This design was run with a modified .lib file in place of the original IHP SG13G2 PDK's. Gate delays, capacitances and power were changed (see the excerpt below), so these are not the results of the original IHP SG13G2. The PDK's .lef, .gds and wire RC files are unchanged.

### src/rtl/ifetch_single_pkg.sv
// Shared definitions for the single-cycle MIPS fetch stage: opcodes, FSM states, word width.
package ifetch_single_pkg;
  localparam int INSTR_W = 32;

  localparam logic [5:0] OP_R_FORMAT = 6'd0;
  localparam logic [5:0] OP_LW       = 6'd35;
  localparam logic [5:0] OP_SW       = 6'd43;
  localparam logic [5:0] OP_BEQ      = 6'd4;
  localparam logic [5:0] OP_HALT     = 6'd63;

  typedef enum logic [1:0] {
    S_BOOT  = 2'd0,
    S_FETCH = 2'd1,
    S_EXEC  = 2'd2,
    S_HALT  = 2'd3
  } state_t;
endpackage

### src/rtl/ifetch_single_pc_next_logic.sv
// Combinational next-PC: sequential pc+4 or taken-branch target (pc+4 + sext(imm)<<2), wrapping.
module pc_next_logic
  import ifetch_single_pkg::*;
(
  input  logic [INSTR_W-1:0] i_pc,
  input  logic [15:0]        i_imm,
  input  logic               i_branch,
  input  logic               i_zero,
  output logic [INSTR_W-1:0] o_pc_plus4,
  output logic [INSTR_W-1:0] o_pc_next
);
  logic [INSTR_W-1:0] w_offset;
  logic [INSTR_W-1:0] w_target;

  assign o_pc_plus4 = i_pc + 32'd4;
  assign w_offset   = {{14{i_imm[15]}}, i_imm, 2'b00};
  assign w_target   = o_pc_plus4 + w_offset;
  assign o_pc_next  = (i_branch & i_zero) ? w_target : o_pc_plus4;
endmodule

### src/rtl/ifetch_single.sv
// Fetch stage: owns the PC, fetches over a req/ready memory port, holds the word for the decoder
// and applies the sequential / branch / halt decision when the datapath retires it.
module ifetch_single
  import ifetch_single_pkg::*;
#(
  parameter logic [31:0] RESET_PC = 32'h0000_0000,
  parameter int          CNT_W    = 16
) (
  input  logic              clk,
  input  logic              reset,
  output logic [31:0]       imem_addr,
  output logic              imem_req,
  input  logic [31:0]       imem_rdata,
  input  logic              imem_ready,
  output logic [31:0]       instr,
  output logic [5:0]        opcode,
  output logic              instr_valid,
  input  logic              advance,
  input  logic              branch,
  input  logic              zero,
  input  logic              halt,
  output logic [31:0]       pc,
  output logic [31:0]       pc_plus4,
  output logic              halted,
  output logic [CNT_W-1:0]  retired
);
  localparam logic [31:0] PC_RST = RESET_PC & ~32'd3;

  state_t             r_state;
  state_t             w_state_nxt;
  logic [31:0]        r_pc;
  logic [31:0]        r_instr;
  logic [CNT_W-1:0]   r_retired;
  logic               w_ld_instr;
  logic               w_ld_pc;
  logic               w_inc_ret;
  logic [31:0]        w_pc_plus4;
  logic [31:0]        w_pc_next;

  pc_next_logic u_pc_next (
    .i_pc       (r_pc),
    .i_imm      (r_instr[15:0]),
    .i_branch   (branch),
    .i_zero     (zero),
    .o_pc_plus4 (w_pc_plus4),
    .o_pc_next  (w_pc_next)
  );

  always_ff @(posedge clk or posedge reset) begin
    if (reset) r_state <= S_BOOT;
    else       r_state <= w_state_nxt;
  end

  // halt wins over branch; branch/zero only matter on a non-halt retire
  always_comb begin
    w_state_nxt = r_state;
    w_ld_instr  = 1'b0;
    w_ld_pc     = 1'b0;
    w_inc_ret   = 1'b0;
    case (r_state)
      S_BOOT:  w_state_nxt = S_FETCH;
      S_FETCH: if (imem_ready) begin
        w_ld_instr  = 1'b1;
        w_state_nxt = S_EXEC;
      end
      S_EXEC:  if (advance) begin
        if (halt) begin
          w_state_nxt = S_HALT;
        end else begin
          w_ld_pc     = 1'b1;
          w_inc_ret   = 1'b1;
          w_state_nxt = S_FETCH;
        end
      end
      S_HALT:  w_state_nxt = S_HALT;
      default: w_state_nxt = S_BOOT;
    endcase
  end

  always_ff @(posedge clk or posedge reset) begin
    if (reset) begin
      r_pc      <= PC_RST;
      r_instr   <= '0;
      r_retired <= '0;
    end else begin
      if (w_ld_instr) r_instr <= imem_rdata;
      if (w_ld_pc)    r_pc    <= {w_pc_next[31:2], 2'b00};
      if (w_inc_ret && (r_retired != {CNT_W{1'b1}}))
        r_retired <= r_retired + CNT_W'(1);
    end
  end

  assign imem_req    = (r_state == S_FETCH);
  assign imem_addr   = r_pc;
  assign instr       = r_instr;
  assign opcode      = r_instr[31:26];
  assign instr_valid = (r_state == S_EXEC);
  assign pc          = r_pc;
  assign pc_plus4    = w_pc_plus4;
  assign halted      = (r_state == S_HALT);
  assign retired     = r_retired;
endmodule
### config.mk
export PLATFORM = ihp-sg13g2
export DESIGN_NAME = ifetch_single
export DESIGN_NICKNAME = d
export VERILOG_FILES = /design/src/rtl/ifetch_single_pkg.sv /design/src/rtl/ifetch_single_pc_next_logic.sv /design/src/rtl/ifetch_single.sv
export SDC_FILE = /design/constraint.sdc
export NUM_CORES = 1
export LEC_CHECK = 0
export ABC_CLOCK_PERIOD_IN_PS = 3900
export BUFFER_PORTS_ARGS = -buffer_cell sg13g2_buf_1
export CORE_MARGIN = 25
export CORE_UTILIZATION = 54
export CTS_BUF_LIST = sg13g2_buf_8
export DETAILED_ROUTE_END_ITERATION = 8
export LIB_FILES = /design/modified/sg13g2_stdcell_typ_1p20V_25C.lib
export PLACE_DENSITY = 0.83
export SETUP_SLACK_MARGIN = 0.1
export SYNTH_ARGS = -nofsm -noshare
export SYNTH_HDL_FRONTEND = slang
export SYNTH_HIERARCHICAL = 1
export SYNTH_SLANG_ARGS = --single-unit
### constraint.sdc
create_clock -name clk -period 3.9 [get_ports clk]
set_clock_uncertainty 0.2 [all_clocks]
set_input_delay 0.39 -clock clk [delete_from_list [all_inputs] [get_ports clk]]
set_output_delay 0.39 -clock clk [all_outputs]
set_load 0.01 [all_outputs]
### ihp-sg13g2_excerpts/config.mk
# Some lines of ihp-sg13g2/config.mk
# A value set with ?= is a default, which the design's own settings replace.
export DONT_USE_CELLS += \
sg13g2_lgcp_1 \
sg13g2_sighold \
sg13g2_slgcp_1 \
sg13g2_dfrbp_2
export IO_PLACER_V ?= Metal2
export IO_PLACER_H ?= Metal3
export CORE_MARGIN ?= 17.5
export PLACE_DENSITY ?= 0.65
export MIN_ROUTING_LAYER    ?= Metal2
export MAX_ROUTING_LAYER    ?= Metal5
### ihp-sg13g2_excerpts/tech.lef
# Some lines of ihp-sg13g2/lef/sg13g2_tech.lef
LAYER Metal1
  TYPE ROUTING ;
  DIRECTION HORIZONTAL ;
  PITCH 0.42 ;
  WIDTH 0.16 ;
END Metal1
LAYER Metal2
  TYPE ROUTING ;
  DIRECTION VERTICAL ;
  PITCH 0.48 ;
  WIDTH 0.20 ;
END Metal2
LAYER Metal3
  TYPE ROUTING ;
  DIRECTION HORIZONTAL ;
  PITCH 0.42 ;
  WIDTH 0.20 ;
END Metal3
LAYER Metal4
  TYPE ROUTING ;
  DIRECTION VERTICAL ;
  PITCH 0.48 ;
  WIDTH 0.20 ;
END Metal4
LAYER Metal5
  TYPE ROUTING ;
  DIRECTION HORIZONTAL ;
  PITCH 0.42 ;
  WIDTH 0.20 ;
END Metal5
# Some lines of ihp-sg13g2/lef/sg13g2_stdcell.lef
SITE CoreSite
  CLASS CORE ;
  SIZE 0.48 BY 3.78 ;
END CoreSite
### ihp-sg13g2_excerpts/setRC.tcl
# Some lines of ihp-sg13g2/setRC.tcl
# kohm/um and pF/um, for estimates until the routed wires are extracted.
set_layer_rc -layer Metal2 -resistance 2.53519E-03 -capacitance 1.69121E-04
set_layer_rc -layer Metal3 -resistance 1.54329E-03 -capacitance 1.82832E-04
set_layer_rc -layer Metal4 -resistance 6.31424E-04 -capacitance 1.66454E-04
set_layer_rc -layer Metal5 -resistance 6.84051E-04 -capacitance 8.57431E-05
set_wire_rc -signal -resistance 2.07259E-03 -capacitance 1.73072E-04
set_wire_rc -clock -resistance 2.48603E-03 -capacitance 1.44812E-04
### ihp-sg13g2_excerpts/modified/cells.lib
/* modified .lib (not the original values) */
/* An excerpt, not the whole library; the values are the modified ones that the flow read. Cells:
   for some kinds of gate, the type with the most instances after synthesis of run 1. Some cells of
   the worst setup path after synthesis of run 1 are included. Delay tables are given for some arcs
   of that path, cut to the rows and columns near its slews and loads. Further tables are examples,
   with their first few index points only. Everything else is left out. */
/* /design/modified/sg13g2_stdcell_typ_1p20V_25C.lib (modified) */
library (sg13g2_stdcell_typ_1p20V_25C) {
  delay_model : table_lookup;
  capacitive_load_unit (1,pf);
  leakage_power_unit : "1pW";
  time_unit : "1ns";
  voltage_unit : "1V";
  nom_voltage : 1.2;
  power_lut_template (POWER_7x7ds1) {
    variable_1 : input_transition_time;
    variable_2 : total_output_net_capacitance;
  }
  lu_table_template (TIMING_DELAY_7x7ds1) {
    variable_1 : input_net_transition;
    variable_2 : total_output_net_capacitance;
  }
  power_lut_template (passive_POWER_7x1ds1) {
    variable_1 : input_transition_time;
  }
  cell (sg13g2_a21oi_1) {
    area : 9.072;
    cell_leakage_power : 103.029;
    pin (Y) {
      direction : "output";
      function : "!((A1*A2)+B1)";
    }
    pin (A1) {
      direction : "input";
      capacitance : 0.00319476;
    }
    pin (A2) {
      direction : "input";
      capacitance : 0.00323246;
    }
    pin (B1) {
      direction : "input";
      capacitance : 0.00305099;
    }
  }
  cell (sg13g2_a21oi_2) {
    area : 14.5152;
    pin (Y) {
      direction : "output";
      function : "!((A1*A2)+B1)";
      timing () {
        related_pin : "A1";
        timing_sense : negative_unate;
        timing_type : combinational;
        cell_rise (TIMING_DELAY_7x7ds1) {
          index_1 ("0.0186, 0.0966");
          index_2 ("0.001, 0.0468, 0.078");
          values ( \
            "0.0563497, 0.235646, 0.355083", \
            "0.0888332, 0.278379, 0.398422" \
          );
        }
      }
    }
    pin (A1) {
      direction : "input";
      capacitance : 0.00616182;
    }
    pin (A2) {
      direction : "input";
      capacitance : 0.0064451;
    }
    pin (B1) {
      direction : "input";
      capacitance : 0.00597852;
    }
  }
  cell (sg13g2_and2_1) {
    area : 9.072;
    cell_leakage_power : 180.269;
    pin (X) {
      direction : "output";
      function : "(A*B)";
      timing () {
        related_pin : "A";
        timing_sense : positive_unate;
        timing_type : combinational;
        cell_rise (TIMING_DELAY_7x7ds1) {
          index_1 ("0.0186, 0.0966");
          index_2 ("0.001, 0.0234, 0.039");
          values ( \
            "0.0914905, 0.186413, 0.246723", \
            "0.135912, 0.232178, 0.292383" \
          );
        }
      }
    }
    pin (A) {
      direction : "input";
      capacitance : 0.00274596;
    }
    pin (B) {
      direction : "input";
      capacitance : 0.00273901;
    }
  }
  cell (sg13g2_buf_1) {
    area : 7.2576;
    cell_leakage_power : 162.166;
    pin (X) {
      direction : "output";
      function : "A";
    }
    pin (A) {
      direction : "input";
      capacitance : 0.00199178;
    }
  }
  cell (sg13g2_buf_8) {
    area : 23.5872;
    pin (X) {
      direction : "output";
      function : "A";
      timing () {
        related_pin : "A";
        timing_sense : positive_unate;
        timing_type : combinational;
        cell_rise (TIMING_DELAY_7x7ds1) {
          index_1 ("0.0186, 0.0966, 0.174");
          index_2 ("0.001, 0.1872");
          values ( \
            "0.0636923, 0.146731", \
            "0.106793, 0.191172", \
            "0.134835, 0.221452" \
          );
        }
      }
    }
    pin (A) {
      direction : "input";
      capacitance : 0.00753789;
    }
  }
  cell (sg13g2_dfrbpq_1) {
    area : 48.9888;
    cell_leakage_power : 883.193;
    pin (Q) {
      direction : "output";
      function : "IQ";
      timing () {
        related_pin : "CLK";
        timing_sense : non_unate;
        timing_type : rising_edge;
        cell_rise (TIMING_DELAY_7x7ds1) {
          index_1 ("0.0186, 0.0966");
          index_2 ("0.001, 0.0234, 0.039");
          values ( \
            "0.223526, 0.316825, 0.378767", \
            "0.277253, 0.371374, 0.433482" \
          );
        }
      }
    }
    pin (CLK) {
      direction : "input";
      capacitance : 0.00210496;
      internal_power () {
        rise_power (passive_POWER_7x1ds1) {
          index_1 ("0.0186, 0.0966");
          values ( \
            "0.0111573, 0.0107671" \
          );
        }
      }
    }
    pin (D) {
      direction : "input";
      capacitance : 0.00107891;
    }
    pin (RESET_B) {
      direction : "input";
      capacitance : 0.00386586;
    }
    ff (IQ,IQN) {
      clear : "RESET_B'";
      clocked_on : "CLK";
      next_state : "D";
    }
  }
  cell (sg13g2_inv_1) {
    area : 5.4432;
    cell_leakage_power : 56.7029;
    pin (Y) {
      direction : "output";
      function : "!(A)";
      timing () {
        related_pin : "A";
        timing_sense : negative_unate;
        timing_type : combinational;
        cell_rise (TIMING_DELAY_7x7ds1) {
          index_1 ("0.0186, 0.0966, 0.174");
          index_2 ("0.001, 0.0234, 0.039");
          values ( \
            "0.0252946, 0.104423, 0.157609", \
            "0.0489951, 0.156676, 0.211981", \
            "0.0608349, 0.198067, 0.259822" \
          );
        }
      }
    }
    pin (A) {
      direction : "input";
      capacitance : 0.00295347;
    }
  }
  cell (sg13g2_mux2_1) {
    area : 18.144;
    cell_leakage_power : 362.118;
    pin (X) {
      direction : "output";
      function : "(!S*A0)+(S*A1)";
      timing () {
        related_pin : "A1";
        timing_sense : positive_unate;
        timing_type : combinational;
        cell_rise (TIMING_DELAY_7x7ds1) {
          index_1 ("0.0186, 0.0966, 0.174");
          index_2 ("0.001, 0.0234, 0.039");
          values ( \
            "0.0761965, 0.151597, 0.196546", \
            "0.110086, 0.187173, 0.232281", \
            "0.132809, 0.212497, 0.257747" \
          );
        }
      }
      internal_power () {
        related_pin : "S";
        rise_power (POWER_7x7ds1) {
          index_1 ("0.0186, 0.0966");
          index_2 ("0.001, 0.0234");
          values ( \
            "0.00771525, 0.00803876", \
            "0.00763762, 0.00794472" \
          );
        }
      }
    }
    pin (A0) {
      direction : "input";
      capacitance : 0.00300299;
    }
    pin (A1) {
      direction : "input";
      capacitance : 0.00311538;
    }
    pin (S) {
      direction : "input";
      capacitance : 0.00545433;
    }
  }
  cell (sg13g2_nand2_1) {
    area : 7.2576;
    cell_leakage_power : 141.367;
    pin (Y) {
      direction : "output";
      function : "!(A*B)";
    }
    pin (A) {
      direction : "input";
      capacitance : 0.00314566;
    }
    pin (B) {
      direction : "input";
      capacitance : 0.00324615;
    }
  }
  cell (sg13g2_nand3_1) {
    area : 9.072;
    pin (Y) {
      direction : "output";
      function : "!(A*B*C)";
      timing () {
        related_pin : "C";
        timing_sense : negative_unate;
        timing_type : combinational;
        cell_fall (TIMING_DELAY_7x7ds1) {
          index_1 ("0.0186, 0.0966, 0.174");
          index_2 ("0.001, 0.0234");
          values ( \
            "0.0948708, 0.319572", \
            "0.137602, 0.371447", \
            "0.165816, 0.415304" \
          );
        }
      }
    }
    pin (A) {
      direction : "input";
      capacitance : 0.00313895;
    }
    pin (B) {
      direction : "input";
      capacitance : 0.00328034;
    }
    pin (C) {
      direction : "input";
      capacitance : 0.0032473;
    }
  }
  cell (sg13g2_nor2_1) {
    area : 7.2576;
    cell_leakage_power : 118.581;
    pin (Y) {
      direction : "output";
      function : "!(A+B)";
    }
    pin (A) {
      direction : "input";
      capacitance : 0.00307109;
    }
    pin (B) {
      direction : "input";
      capacitance : 0.00294825;
    }
  }
  cell (sg13g2_nor3_2) {
    area : 16.3296;
    pin (Y) {
      direction : "output";
      function : "!(A+B+C)";
      timing () {
        related_pin : "A";
        timing_sense : negative_unate;
        timing_type : combinational;
        cell_rise (TIMING_DELAY_7x7ds1) {
          index_1 ("0.3294, 0.6408, 1.263");
          index_2 ("0.001, 0.0468");
          values ( \
            "0.129818, 0.366431", \
            "0.150616, 0.432454", \
            "0.170248, 0.532447" \
          );
        }
      }
    }
    pin (A) {
      direction : "input";
      capacitance : 0.00581729;
    }
    pin (B) {
      direction : "input";
      capacitance : 0.00580932;
    }
    pin (C) {
      direction : "input";
      capacitance : 0.00562757;
    }
  }
  cell (sg13g2_o21ai_1) {
    area : 9.072;
    cell_leakage_power : 105.111;
    pin (Y) {
      direction : "output";
      function : "!((A1+A2)*B1)";
      timing () {
        related_pin : "A1";
        timing_sense : negative_unate;
        timing_type : combinational;
        cell_rise (TIMING_DELAY_7x7ds1) {
          index_1 ("0.0186, 0.0966, 0.174");
          index_2 ("0.001, 0.0234, 0.039");
          values ( \
            "0.0975886, 0.326495, 0.483237", \
            "0.139209, 0.373807, 0.530961", \
            "0.166271, 0.414297, 0.572027" \
          );
        }
      }
    }
    pin (A1) {
      direction : "input";
      capacitance : 0.00296696;
    }
    pin (A2) {
      direction : "input";
      capacitance : 0.00293973;
    }
    pin (B1) {
      direction : "input";
      capacitance : 0.00282447;
    }
  }
  cell (sg13g2_or2_1) {
    area : 9.072;
    cell_leakage_power : 152.81;
    pin (X) {
      direction : "output";
      function : "(A+B)";
      timing () {
        related_pin : "B";
        timing_sense : positive_unate;
        timing_type : combinational;
        cell_fall (TIMING_DELAY_7x7ds1) {
          index_1 ("0.0966, 0.174");
          index_2 ("0.001, 0.0234, 0.039");
          values ( \
            "0.182864, 0.284613, 0.340693", \
            "0.218, 0.322096, 0.378538" \
          );
        }
      }
    }
    pin (A) {
      direction : "input";
      capacitance : 0.00202437;
    }
    pin (B) {
      direction : "input";
      capacitance : 0.00188364;
    }
  }
  cell (sg13g2_tielo) {
    area : 7.2576;
    cell_leakage_power : 87.929;
    pin (L_LO) {
      direction : "output";
      function : "0";
    }
  }
  cell (sg13g2_xnor2_1) {
    area : 14.5152;
    cell_leakage_power : 313.575;
    pin (Y) {
      direction : "output";
      function : "!(A^B)";
      timing () {
        related_pin : "B";
        timing_sense : non_unate;
        timing_type : combinational;
        cell_rise (TIMING_DELAY_7x7ds1) {
          index_1 ("0.0186, 0.0966");
          index_2 ("0.001, 0.0234, 0.039");
          values ( \
            "0.0579822, 0.221658, 0.332387", \
            "0.0927901, 0.265954, 0.377039" \
          );
        }
      }
      internal_power () {
        related_pin : "B";
        rise_power (POWER_7x7ds1) {
          index_1 ("0.0186, 0.0966");
          index_2 ("0.001, 0.0234");
          values ( \
            "0.00906831, 0.00903062", \
            "0.00868392, 0.00886364" \
          );
        }
      }
    }
    pin (A) {
      direction : "input";
      capacitance : 0.00511583;
    }
    pin (B) {
      direction : "input";
      capacitance : 0.00463036;
    }
  }
}
(results with the modified .lib)
Cells and area after synthesis of run 1, for the excerpt's cell types:

Cells by type
* dfrbpq_1: number 80, area 3919.1 sq um
* buf_1: number 77, area 558.8 sq um
* mux2_1: number 73, area 1324.5 sq um
* nand2_1: number 70, area 508.0 sq um
* xnor2_1: number 64, area 929.0 sq um
* inv_1: number 42, area 228.6 sq um
* nor2_1: number 40, area 290.3 sq um
* o21ai_1: number 36, area 326.6 sq um
* a21oi_1: number 31, area 281.2 sq um
* nand3_1: number 31, area 281.2 sq um
* and2_1: number 16, area 145.2 sq um
* or2_1: number 9, area 81.6 sq um
* buf_8: number 4, area 94.3 sq um
* nor3_2: number 4, area 65.3 sq um
* a21oi_2: number 2, area 29.0 sq um
* tielo: number 1, area 7.3 sq um
* other types (21): number 122, area 1431.3 sq um
* total: number 702, area 10501.4 sq um

Cell delays on the worst setup path before layout of run 1:

No wires, ideal clock.

* path kind: register to register
* launch clock arrival: 0.0000 ns

Arc by arc
* dfrbpq_1: timing arc CLK->Q, edge in and out rise->rise, input transition 0.0000 ns, load 0.0227 pF, cell delay 0.3010 ns, output arrival 0.3010 ns
* buf_8: timing arc A->X, edge in and out rise->rise, input transition 0.1438 ns, load 0.0234 pF, cell delay 0.1342 ns, output arrival 0.4352 ns
* nand3_1: timing arc C->Y, edge in and out rise->fall, input transition 0.0354 ns, load 0.0031 pF, cell delay 0.1255 ns, output arrival 0.5608 ns
* buf_4: timing arc A->X, edge in and out fall->fall, input transition 0.1177 ns, load 0.0268 pF, cell delay 0.1424 ns, output arrival 0.7031 ns
* nor4_2: timing arc A->Y, edge in and out fall->rise, input transition 0.0436 ns, load 0.0204 pF, cell delay 0.2386 ns, output arrival 0.9417 ns
* nand4_1: timing arc C->Y, edge in and out rise->fall, input transition 0.2417 ns, load 0.0138 pF, cell delay 0.4122 ns, output arrival 1.3539 ns
* nor3_2: timing arc A->Y, edge in and out fall->rise, input transition 0.3309 ns, load 0.0174 pF, cell delay 0.2145 ns, output arrival 1.5684 ns
* nand2b_2: timing arc B->Y, edge in and out rise->fall, input transition 0.1661 ns, load 0.0218 pF, cell delay 0.2060 ns, output arrival 1.7745 ns
* nor2_2: timing arc B->Y, edge in and out fall->rise, input transition 0.1636 ns, load 0.0046 pF, cell delay 0.0773 ns, output arrival 1.8518 ns
* xnor2_1: timing arc B->Y, edge in and out rise->rise, input transition 0.0628 ns, load 0.0216 pF, cell delay 0.2328 ns, output arrival 2.0846 ns
* nand4_1: timing arc D->Y, edge in and out rise->fall, input transition 0.2538 ns, load 0.0074 pF, cell delay 0.3248 ns, output arrival 2.4094 ns
* nor3_2: timing arc C->Y, edge in and out fall->rise, input transition 0.2179 ns, load 0.0068 pF, cell delay 0.1211 ns, output arrival 2.5305 ns
* nand3_1: timing arc C->Y, edge in and out rise->fall, input transition 0.1085 ns, load 0.0018 pF, cell delay 0.1508 ns, output arrival 2.6813 ns
* or2_1: timing arc B->X, edge in and out fall->fall, input transition 0.1362 ns, load 0.0062 pF, cell delay 0.2248 ns, output arrival 2.9061 ns
* a21oi_2: timing arc A1->Y, edge in and out fall->rise, input transition 0.0645 ns, load 0.0048 pF, cell delay 0.0906 ns, output arrival 2.9968 ns
* xor2_1: timing arc B->X, edge in and out rise->rise, input transition 0.1027 ns, load 0.0032 pF, cell delay 0.1482 ns, output arrival 3.1449 ns
* mux2_1: timing arc A1->X, edge in and out rise->rise, input transition 0.0887 ns, load 0.0011 pF, cell delay 0.1069 ns, output arrival 3.2518 ns

* arrival: 3.2518 ns
* required time: 3.5306 ns
* path slack: 0.2788 ns

(results with the modified .lib)
==> impl_results.md, run 1 <==
* Run status: finished, violations left
* Failing checks: max-fanout violations
* Worst-path clk slew at 30 ps
* Worst-Margin Slew at 522 ps
* Post-Route WL at 25700 um
* Mapped Area at 10500 um^2
* CP Launch Type: flip-flop
* GRT Overall Usage at 0.0898
* Routed vias at 5645
* Final hold vios at 0
* Min-delay worst type: in -> reg
* Crit Path Category: reg -> reg
* Initial Utilization at 0.556
* Endpoint class of the critical path: flip-flop
* Hold-fix buffers, CTS at 0
* Residual DRC at 0
* CP max FO at 5
* Final GP Congestion at 0.593
* Hold_sp: imem_rdata[2]
* Clock Sinks at 80
* Maxcap violations at 0
* 1st-iter DRT viols at 298
* Die Span Y at 189 um
* PwrDens at 191 nW/um^2
* Via/cell ratio at 5.96
* Final nets at 988
* Post-DR wirelength/cell at 27.1 um
* Syn Area/Cell at 15.0 um^2
* First-pass GRT wire length at 37300 um
* CP peak stage delay at 280 ps
* Hold depth at 2
* FILL cells at 918
* Crit-path leading delay family: compound AO/OA/AOI/OAI gates
* Peak supply drop at 2.99 mV
* RSZ-0062 raised after global routing: true
* H-tree lvl count at 4
* Reg2reg path depth at 22
* Fmax at 0.264 GHz
* Vias in the first global route at 5431
* YS warnings at 4
* Critical path required time at 3780 ps
* Drt pass-1 iters at 5
* I/O Buffers at 185
* Total Power at 2.42 mW
* Tap cells at 0
* Antenna cells at 0
* Part of the power in registers at 0.565
* Comb power frac at 0.264
* Slew headroom at 0.792
* Layout Utilization at 0.670
* Grt ovf at 0
* Row count at 36
* Sw Share at 0.271
* Worst-skew pair later-pin latency at 250 ps
* CTS tree: built
* Internal at 1.76 mW
* Core area at 18900 um^2
* Cells after Synth at 700
* Initial antenna violation count at 0
* Die area at 35900 um^2
* Share of cells above drive strength 1 at 0.0771
* Max-fanout violation count at 1
* Area Overhead vs Synth at 20.6%
* Worst path cell trace: buf_8 > and3_2 > buf_1 > buf_1 > a21oi_1 > a221oi_1 > o21ai_1 > buf_2 > nor4_1 > nor3_2 > a21oi_2 > o21ai_1 > buf_2 > a221oi_1 > buf_2 > a22oi_1 > buf_1 > buf_1 > or4_1 > a21oi_2 > xor2_1 > mux2_1
* CP Buf/Inv Count at 8
* Reg-to-Reg End: imem_addr[31]
* Flop-to-flop setup slack at 110 ps
* Total CTS buffers at 17
* Final setup vio count at 0
* Post-DP HPWL at 19900 um
* Fin Hold WS at 153 ps
* Crit-path most repeated cell: buf_1
* Switching power at 657 uW
* Post-route ant nets at 0
* Reg-to-Reg Start: imem_addr[4]
* Clk network pwr share at 0.171
* CTS Root Buffer Type: buf_8
* Worst EP arrival at 3670 ps
* Io pins at 192
* Total negative slack at 0 ps
* Pleak at 703 nW
* Hold endpoint: instr[2]
* Die width at 189 um
* Max Root-Sink Buffers at 2
* Tcrit/Tclk final at 0.972
* Fin crit period at 3790 ps
* Slowest cell on the critical path: dfrbpq_2
* Final Max Slew Viols at 0
* Largest net degree at the start of global routing at 17
==> flip-flops by register name, summed over array words and instances, names as in the netlist <==
name / cells
retired: 16
instr: 32
imem_addr: 30
r_state: 2
==> routing by layer <==
metal | global-route usage | vias up | routed length [um]
Metal3 | 0.142 | 203 | 10900
Metal1 | - | 2870 | -
Metal2 | 0.227 | 2568 | 13900
Metal5 | 0 | - | 28
Metal4 | 0 | 4 | 840
==> through the flow <==
step | cells | instance area [um^2] | setup WS, ps
CTS | 897 | 12100 | 60.9
global route | 947 | 12700 | -104
finish | 947 | 12700 | 110
floorplan | 705 | 10500 | 279
global placement | 861 | 11600 | 43.3
detailed placement | 861 | 11600 | -134
==> worst max-delay path by stage <==
stage	from	end	slack, ps	cells past startpoint
final	imem_addr[4]	imem_addr[31]	110	22
after floorplan	imem_addr[3]	imem_addr[30]	280	16
after global routing	imem_addr[3]	imem_addr[31]	-100	20
after global placement	imem_addr[3]	imem_addr[30]	40	16
after CTS	imem_addr[5]	imem_addr[26]	60	17
after detailed placement	imem_addr[4]	imem_addr[30]	-130	16
==> cell type report <==
class / instances / area (um^2) / area share
Clock buffer: 17 / 401 / 0.0317
Inverter: 43 / 236 / 0.0186
Multi-Input combinational cell: 489 / 5700 / 0.450
Sequential cell: 80 / 3930 / 0.310
Tie cell: 6 / 43.5 / 0.00344
Timing Repair Buffer: 312 / 2350 / 0.186
==> power by group through the flow <==
stage	clock, mW	combinational (mW)	sequential [mW]
floorplan	0	0.414	1.38
global placement	0	0.594	1.37
detailed placement	0	0.604	1.38
CTS	0.426	0.614	1.37
global route	0.451	0.706	1.38
finish	0.414	0.640	1.37
==> worst reg2reg max path: stages (launching register included) <==
cell and delay (ps):
dfrbpq_2 280, buf_8 90, and3_2 220, buf_1 110, buf_1 90, a21oi_1 120
a221oi_1 240, o21ai_1 150, buf_2 140, nor4_1 150, nor3_2 100, a21oi_2 110
o21ai_1 130, buf_2 120, a221oi_1 170, buf_2 170, a22oi_1 200, buf_1 130
buf_1 80, or4_1 260, a21oi_2 110, xor2_1 170, mux2_1 120
==> repair_timing <==
item | 4_1_cts | 5_1_grt
setup buffers | 19 | 50
resized for setup | 4 | 33
endpoints found under the setup margin | 11 | 20
pin swaps | 9 | 36
==> cell usage in the layout (no fill, tap or decap), types with 7 or more instances in the layout <==
master and instances:
and2_1 14, nand4_1 18, a21o_1 7, or2_1 9, buf_1 293, mux2_1 73, nand3_1 31, dfrbpq_1 76
xnor2_1 64, nor2_1 38, a221oi_1 7, o21ai_1 36, a21oi_1 26, buf_2 15, and3_1 7, nand2_1 66
buf_8 20, nor3_1 12, a22oi_1 8, a21oi_2 7, xor2_1 13, inv_1 42
No activity file was read; power rests on OpenSTA's default activity.
==> inputs of run 2 (changes only) <==
--- a/config.mk
+++ b/config.mk
@@ -13,6 +13,7 @@
 export DETAILED_ROUTE_END_ITERATION = 8
 export LIB_FILES = /design/modified/sg13g2_stdcell_typ_1p20V_25C.lib
 export PLACE_DENSITY = 0.83
+export RECOVER_POWER = 100
 export SETUP_SLACK_MARGIN = 0.1
 export SYNTH_ARGS = -nofsm -noshare
 export SYNTH_HDL_FRONTEND = slang
(results with the modified .lib)
==> run 2 against run 1 <==
  * Fmax about the same
  * Total power about the same
  * Clock-buffer cell count stayed put
  * Final area hardly changed
  * The run still ends with max-fanout violations unresolved
  * Largest power group unchanged
  * Die area did not move
  * Critical path type unchanged
  * Via count decreased by 0.30%
  * Utilization is essentially flat
  * Global-route usage unchanged
==> impl_results.md, run 2 (synthesized netlist as in run 1, its figures left out) <==
* Register area at 3930 um^2 (unchanged)
* Run status: finished, violations left (unchanged)
* Tcrit/Tclk final at 0.973 (was 0.972)
* Maxcap violations at 0 (unchanged)
* Peak supply drop at 2.96 mV (was 2.99 mV)
* Worst path cell trace: buf_8 > and3_2 > buf_1 > buf_1 > a21oi_1 > a221oi_1 > o21ai_1 > buf_2 > nor4_1 > nor3_2 > a21oi_2 > o21ai_1 > buf_2 > a221oi_1 > buf_2 > a22oi_1 > buf_1 > buf_1 > or4_1 > a21oi_2 > xor2_1 > mux2_1 (unchanged)
* Hold depth at 2 (unchanged)
* Worst-skew pair later-pin latency at 250 ps (about the same)
* Reg2reg path depth at 22 (unchanged)
* Commonest cells after routing, fill and taps aside: buf_1 (293), dfrbpq_1 (76), mux2_1 (73) (unchanged)
* Fin crit period at 3790 ps (about the same)
* Crit path launch: imem_addr[4] (unchanged)
* Antenna cells at 0 (unchanged)
* Flop-to-flop setup slack at 110 ps (about the same)
* Worst EP arrival at 3670 ps (about the same)
* Slew headroom at 0.789 (was 0.792)
* Post-DP HPWL at 19900 um (unchanged)
* Area of placed instances at 11600 um^2 (unchanged)
* Pleak at 703 nW (about the same)
* Final setup vio count at 0 (unchanged)
* Post-DR wirelength/cell at 27.1 um (about the same)
* Area Overhead vs Synth at 20.6% (about the same)
* Tap cells at 0 (unchanged)
* Failing checks: max-fanout violations (unchanged)
* Hold endpoint: instr[2] (unchanged)
* Reg-to-Reg End: imem_addr[31] (unchanged)
* Vias in the first global route at 5431 (unchanged)
* Slowest cell on the critical path: dfrbpq_2 (unchanged)
* Crit-path most repeated cell: buf_1 (unchanged)
* First-pass GRT wire length at 37300 um (unchanged)
* Core area at 18900 um^2 (unchanged)
* Grt ovf at 0 (unchanged)
* Most common cell after layout, fill and taps aside: buf_1 (unchanged)
* 1st-iter DRT viols at 305 (was 298)
* Endpoint class of the critical path: flip-flop (unchanged)
* PwrDens at 191 nW/um^2 (about the same)
* Post-route ant nets at 0 (unchanged)
* Design Area, Final at 12600 um^2 (was 12700 um^2)
* Max reg flops at 32 (unchanged)
* Final worst slack at 107 ps (was 110 ps)
* Critical path required time at 3780 ps (about the same)
* Die width at 189 um (unchanged)
* Hold-fix buffers, CTS at 0 (unchanged)
* Final GP Congestion at 0.593 (unchanged)
* GRT Overall Usage at 0.0898 (unchanged)
* Die area at 35900 um^2 (unchanged)
* Crit-path leading delay family: compound AO/OA/AOI/OAI gates (unchanged)
* Final nets at 988 (unchanged)
* Place WS at -134 ps (unchanged)
* Reg-to-Reg Start: imem_addr[4] (unchanged)
* FILL cells at 920 (was 918)
* Clock Sinks at 80 (unchanged)
* Multi-input gate area at 5690 um^2 (was 5700 um^2)
* Placed Cells at 861 (unchanged)
* CTS Root Buffer Type: buf_8 (unchanged)
* Initial Utilization at 0.556 (unchanged)
* Hold_sp: imem_rdata[2] (unchanged)
* Max Root-Sink Buffers at 2 (unchanged)
* CTS tree: built (unchanged)
* Post-Route WL at 25700 um (about the same)
* CP Buf/Inv Count at 8 (unchanged)
* Drt pass-1 iters at 5 (unchanged)
* Fin Hold WS at 154 ps (was 153 ps)
* RSZ-0062 raised after global routing: true (unchanged)
* Crit Path Category: reg -> reg (unchanged)
* Worst-path clk slew at 30 ps (about the same)
* Via/cell ratio at 5.94 (was 5.96)
* Row count at 36 (unchanged)
* Share of cells above drive strength 1 at 0.0760 (was 0.0771)
* Fmax at 0.264 GHz (about the same)
* Initial antenna violation count at 0 (unchanged)
* Io pins at 192 (unchanged)
* Min-delay worst type: in -> reg (unchanged)
* CP peak stage delay at 280 ps (about the same)
* H-tree lvl count at 4 (unchanged)
* Max-fanout violation count at 1 (unchanged)
* CP Launch Type: flip-flop (unchanged)
* Largest net degree at the start of global routing at 17 (unchanged)
* Total CTS buffers at 17 (unchanged)
* Residual DRC at 0 (unchanged)
* I/O Buffers at 185 (unchanged)
* Die Span Y at 189 um (unchanged)
* Final Max Slew Viols at 0 (unchanged)
* CP max FO at 5 (unchanged)
* Worst-Margin Slew at 529 ps (was 522 ps)
* Final Non-Filler Cells at 947 (unchanged)
* Routed vias at 5628 (was 5645)
* Final hold vios at 0 (unchanged)
## run 2: cell types whose count changed in the layout (fill, tap and decap cells not counted)
cell	previous run	this run
nand2b_1	5	6
nand2b_2	3	2
## run 2: how the worst max path moves through the flow
stage,to,slack (ps),cells past startpoint
6_report,imem_addr[31],110,22
5_1_grt,imem_addr[31],-100,20
4_1_cts,imem_addr[26],60,17
3_5_place_dp,imem_addr[30],-130,16
3_3_place_gp,imem_addr[30],40,16
2_1_floorplan,imem_addr[30],280,16
## run 2: per-layer routing
metal	global-route usage	wire, um	vias to the layer above
Metal5	0	21	-
Metal1	-	-	2870
Metal2	0.227	13800	2559
Metal4	0	848	4
Metal3	0.142	11000	195
## run 2: worst register-to-register path, delay by kind of cell, from the launching register on
kind,cells,stage delay [ps]
AO/OA/AOI/OAI,8,1230
XOR/XNOR,1,170
buffers and inverters,8,940
flip-flops,1,280
multiplexers,1,120
AND/OR/NAND/NOR,4,730
## run 2: metrics by stage
| stage | util | power, mW | TNS, ps |
|---|---|---|---|
| 6_report | 0.670 | 2.42 | 0 |
| 5_1_grt | 0.670 | 2.54 | -441 |
| 4_1_cts | 0.643 | 2.41 | 0 |
| 3_5_place_dp | 0.613 | 1.98 | -614 |
| 3_3_place_gp | 0.613 | 1.97 | 0 |
| 2_1_floorplan | - | 1.79 | 0 |
## run 2: layout make-up
type                       count  area share
clock buffer                  17      0.0317
inverter                      43      0.0187
multi-input combinational    489       0.450
sequential                    80       0.310
tie                            6     0.00344
timing repair buffer         312       0.186
## run 2: what timing repair did
action                     4_1_cts  5_1_grt
setup buffers                   19       50
setup endpoints to repair       11       20
resized for setup                4       33
pin swaps                        9       36
## run 2: where the power goes
group          total [mW]  switching, mW  internal, mW
Sequential           1.37         0.0891          1.28
Clock               0.413          0.188         0.224
Combinational       0.640          0.379         0.261
Total                2.42          0.656          1.76
==> inputs of run 3 (changes only) <==
--- a/config.mk
+++ b/config.mk
@@ -8,11 +8,11 @@
 export ABC_CLOCK_PERIOD_IN_PS = 3900
 export BUFFER_PORTS_ARGS = -buffer_cell sg13g2_buf_1
 export CORE_MARGIN = 25
-export CORE_UTILIZATION = 54
+export CORE_UTILIZATION = 45
 export CTS_BUF_LIST = sg13g2_buf_8
 export DETAILED_ROUTE_END_ITERATION = 8
 export LIB_FILES = /design/modified/sg13g2_stdcell_typ_1p20V_25C.lib
-export PLACE_DENSITY = 0.83
+export PLACE_DENSITY = 0.71
 export RECOVER_POWER = 100
 export SETUP_SLACK_MARGIN = 0.1
 export SYNTH_ARGS = -nofsm -noshare
(results with the modified .lib)
==> run 3 against run 2 <==
  * The run still ends with max-fanout violations unresolved
  * Final area down 2.7%
  * Fmax up 3.5%
  * Worst setup slack better by 130 ps
  * Routed wire length down 5.4%
  * Via count down 6.7%
  * Global-route usage down 1.2 points
  * Critical path depth down 3
==> impl_results.md, run 3 (synthesized netlist as in run 1, its figures left out) <==
* Run status: finished, violations left (unchanged)
* Failing checks: max-fanout violations (unchanged)
* Routed vias at 5249 (was 5628)
* H-tree lvl count at 4 (unchanged)
* CTS tree: built (unchanged)
* Max reg flops at 32 (unchanged)
* CTS Root Buffer Type: buf_8 (unchanged)
* Final Max Slew Viols at 0 (unchanged)
* Worst EP arrival at 3560 ps (was 3670 ps)
* Row count at 40 (was 36)
* Final GP Congestion at 0.578 (was 0.593)
* Die Span Y at 203 um (was 189 um)
* Fin crit period at 3660 ps (was 3790 ps)
* Tap cells at 0 (unchanged)
* 1st-iter DRT viols at 286 (was 305)
* Final setup vio count at 0 (unchanged)
* Share of cells above drive strength 1 at 0.0447 (was 0.0760)
* Die area at 41100 um^2 (was 35900 um^2)
* Peak supply drop at 6.15 mV (was 2.96 mV)
* Metal4 WL at 297 um (was 848 um)
* Switching power at 638 uW (was 656 uW)
* Io pins at 192 (unchanged)
* Sw Share at 0.266 (was 0.271)
* Fmax at 0.273 GHz (was 0.264 GHz)
* Max-fanout violation count at 1 (unchanged)
* Slew headroom at 0.791 (was 0.789)
* RSZ-0062 raised after global routing: false (was true)
* CP max FO at 5 (unchanged)
* Clk network pwr share at 0.174 (was 0.171)
* Pleak at 1100 nW (was 703 nW)
* Worst-path clk slew at 30 ps (about the same)
* Crit Path Category: reg -> reg (unchanged)
* Die width at 203 um (was 189 um)
* Critical path required time at 3790 ps (was 3780 ps)
* Crit-path most repeated cell: buf_1 (unchanged)
* Min-delay worst type: in -> reg (unchanged)
* Commonest cells after routing, fill and taps aside: buf_1 (276), dfrbpq_1 (80), mux2_1 (73) (was buf_1 (293), dfrbpq_1 (76), mux2_1 (73))
* Initial Utilization at 0.456 (was 0.556)
* Endpoint class of the critical path: flip-flop (unchanged)
* Core area at 23000 um^2 (was 18900 um^2)
* Most common cell after layout, fill and taps aside: buf_1 (unchanged)
* Comb power frac at 0.258 (was 0.264)
* Vias in the first global route at 5452 (was 5431)
* First-pass GRT wire length at 37200 um (was 37300 um)
* Worst-skew pair later-pin latency at 260 ps (was 250 ps)
* Post-DR wirelength/cell at 26.4 um (was 27.1 um)
* Residual DRC at 0 (unchanged)
* Post-route ant nets at 0 (unchanged)
* CP Launch Type: flip-flop (unchanged)
* Post-Route WL at 24300 um (was 25700 um)
* Internal at 1.76 mW (about the same)
* Global-route track usage on Metal2 at 0.184 (was 0.227)
* Final hold vios at 0 (unchanged)
* Total Power at 2.40 mW (was 2.42 mW)
* I/O Buffers at 185 (unchanged)
* Via/cell ratio at 5.72 (was 5.94)
* PwrDens at 195 nW/um^2 (was 191 nW/um^2)
* GRT Overall Usage at 0.0779 (was 0.0898)
* Max Root-Sink Buffers at 2 (unchanged)
* Layout Utilization at 0.535 (was 0.670)
* Largest net degree at the start of global routing at 17 (unchanged)
* Post-DP HPWL at 20000 um (was 19900 um)
* Area Overhead vs Synth at 17.3% (was 20.6%)
* Metal2 WL at 12600 um (was 13800 um)
* Maxcap violations at 0 (unchanged)
* Total negative slack at 0 ps (unchanged)
* Tcrit/Tclk final at 0.939 (was 0.973)
* Metal4 Use GR at 0 (unchanged)
* Antenna cells at 0 (unchanged)
* Final nets at 959 (was 988)
* CP peak stage delay at 310 ps (was 280 ps)
* Drt pass-1 iters at 4 (was 5)
* Metal3 Use GR at 0.132 (was 0.142)
* GRT busiest layer: Metal2 (unchanged)
* Initial antenna violation count at 0 (unchanged)
* Part of the power in registers at 0.567 (was 0.565)
* Metal3 routed WL at 11400 um (was 11000 um)
* Clock Sinks at 80 (unchanged)
* Worst-Margin Slew at 523 ps (was 529 ps)
* Grt ovf at 0 (unchanged)
* Slowest cell on the critical path: dfrbpq_1 (was dfrbpq_2)
* Worst path cell trace: nand3_1 > buf_1 > nor4_2 > buf_2 > nand4_1 > buf_1 > nor3_2 > nand2b_2 > buf_1 > nor2_1 > xnor2_1 > nand4_1 > buf_1 > nor3_2 > nand3_1 > or2_1 > a21oi_2 > xor2_1 > mux2_1 (was buf_8 > and3_2 > buf_1 > buf_1 > a21oi_1 > a221oi_1 > o21ai_1 > buf_2 > nor4_1 > nor3_2 > a21oi_2 > o21ai_1 > buf_2 > a221oi_1 > buf_2 > a22oi_1 > buf_1 > buf_1 > or4_1 > a21oi_2 > xor2_1 > mux2_1)
* Total CTS buffers at 17 (unchanged)
[run 3: area by class of cell]
cell class | count | area (um^2)
inverters | 43 | 236
clock buffers | 17 | 401
flip-flops and latches | 80 | 3920
repair buffers | 283 | 2070
multi-input cells | 489 | 5630
tie cells | 6 | 43.5
fillers | 1340 | 10700
[run 3: metrics by stage]
step	setup WS [ps]	cells	instance area, um^2	hold WS, ps
after CTS	101	898	12100	124
final	236	918	12300	139
after floorplan	279	705	10500	229
after detailed placement	26.2	879	11700	204
after global routing	25.0	918	12300	97.1
after global placement	96.5	879	11700	201
[run 3: per-layer routing]
| metal | vias up | share of wire |
|---|---|---|
| Metal4 | 0 | 0.012 |
| Metal3 | 67 | 0.47 |
| Metal5 | - | 0 |
| Metal1 | 2812 | - |
| Metal2 | 2370 | 0.52 |
[run 3: final timing paths]
check	to	slack, ps	start	cells past startpoint
min reg2reg	instr[18]	210	instr[18]	1
min	instr[8]	140	imem_rdata[8]	2
min in group asynchronous	instr[7]	370	reset	2
max	imem_addr[30]	240	imem_addr[6]	19
max reg2reg	imem_addr[30]	240	imem_addr[6]	19
max in group asynchronous	imem_addr[2]	2110	reset	6
[run 3: timing repair]
item	in CTS	in global routing
gates cloned	0	0
pin swaps	1	13
gates resized for setup	0	17
setup buffers	2	20
hold buffers	0	0
setup endpoints to repair	3	22
[run 3: worst max-delay path: cells and delay by family (launching register included)]
kind                      cells  cell delay (ps)
DFF                           1              310
and+or+nand+nor              10             1670
muxes                         1              110
AOI/OAI and AO/OA             1               90
xor gates and xnor gates      2              300
buffers and inverters         5              790
[run 3: power by group through the flow]
stage	Combinational, mW	Clock [mW]	Sequential, mW
3_3_place_gp	0.602	0	1.37
4_1_cts	0.611	0.429	1.36
2_1_floorplan	0.414	0	1.38
6_report	0.619	0.418	1.36
3_5_place_dp	0.608	0	1.37
5_1_grt	0.693	0.458	1.38
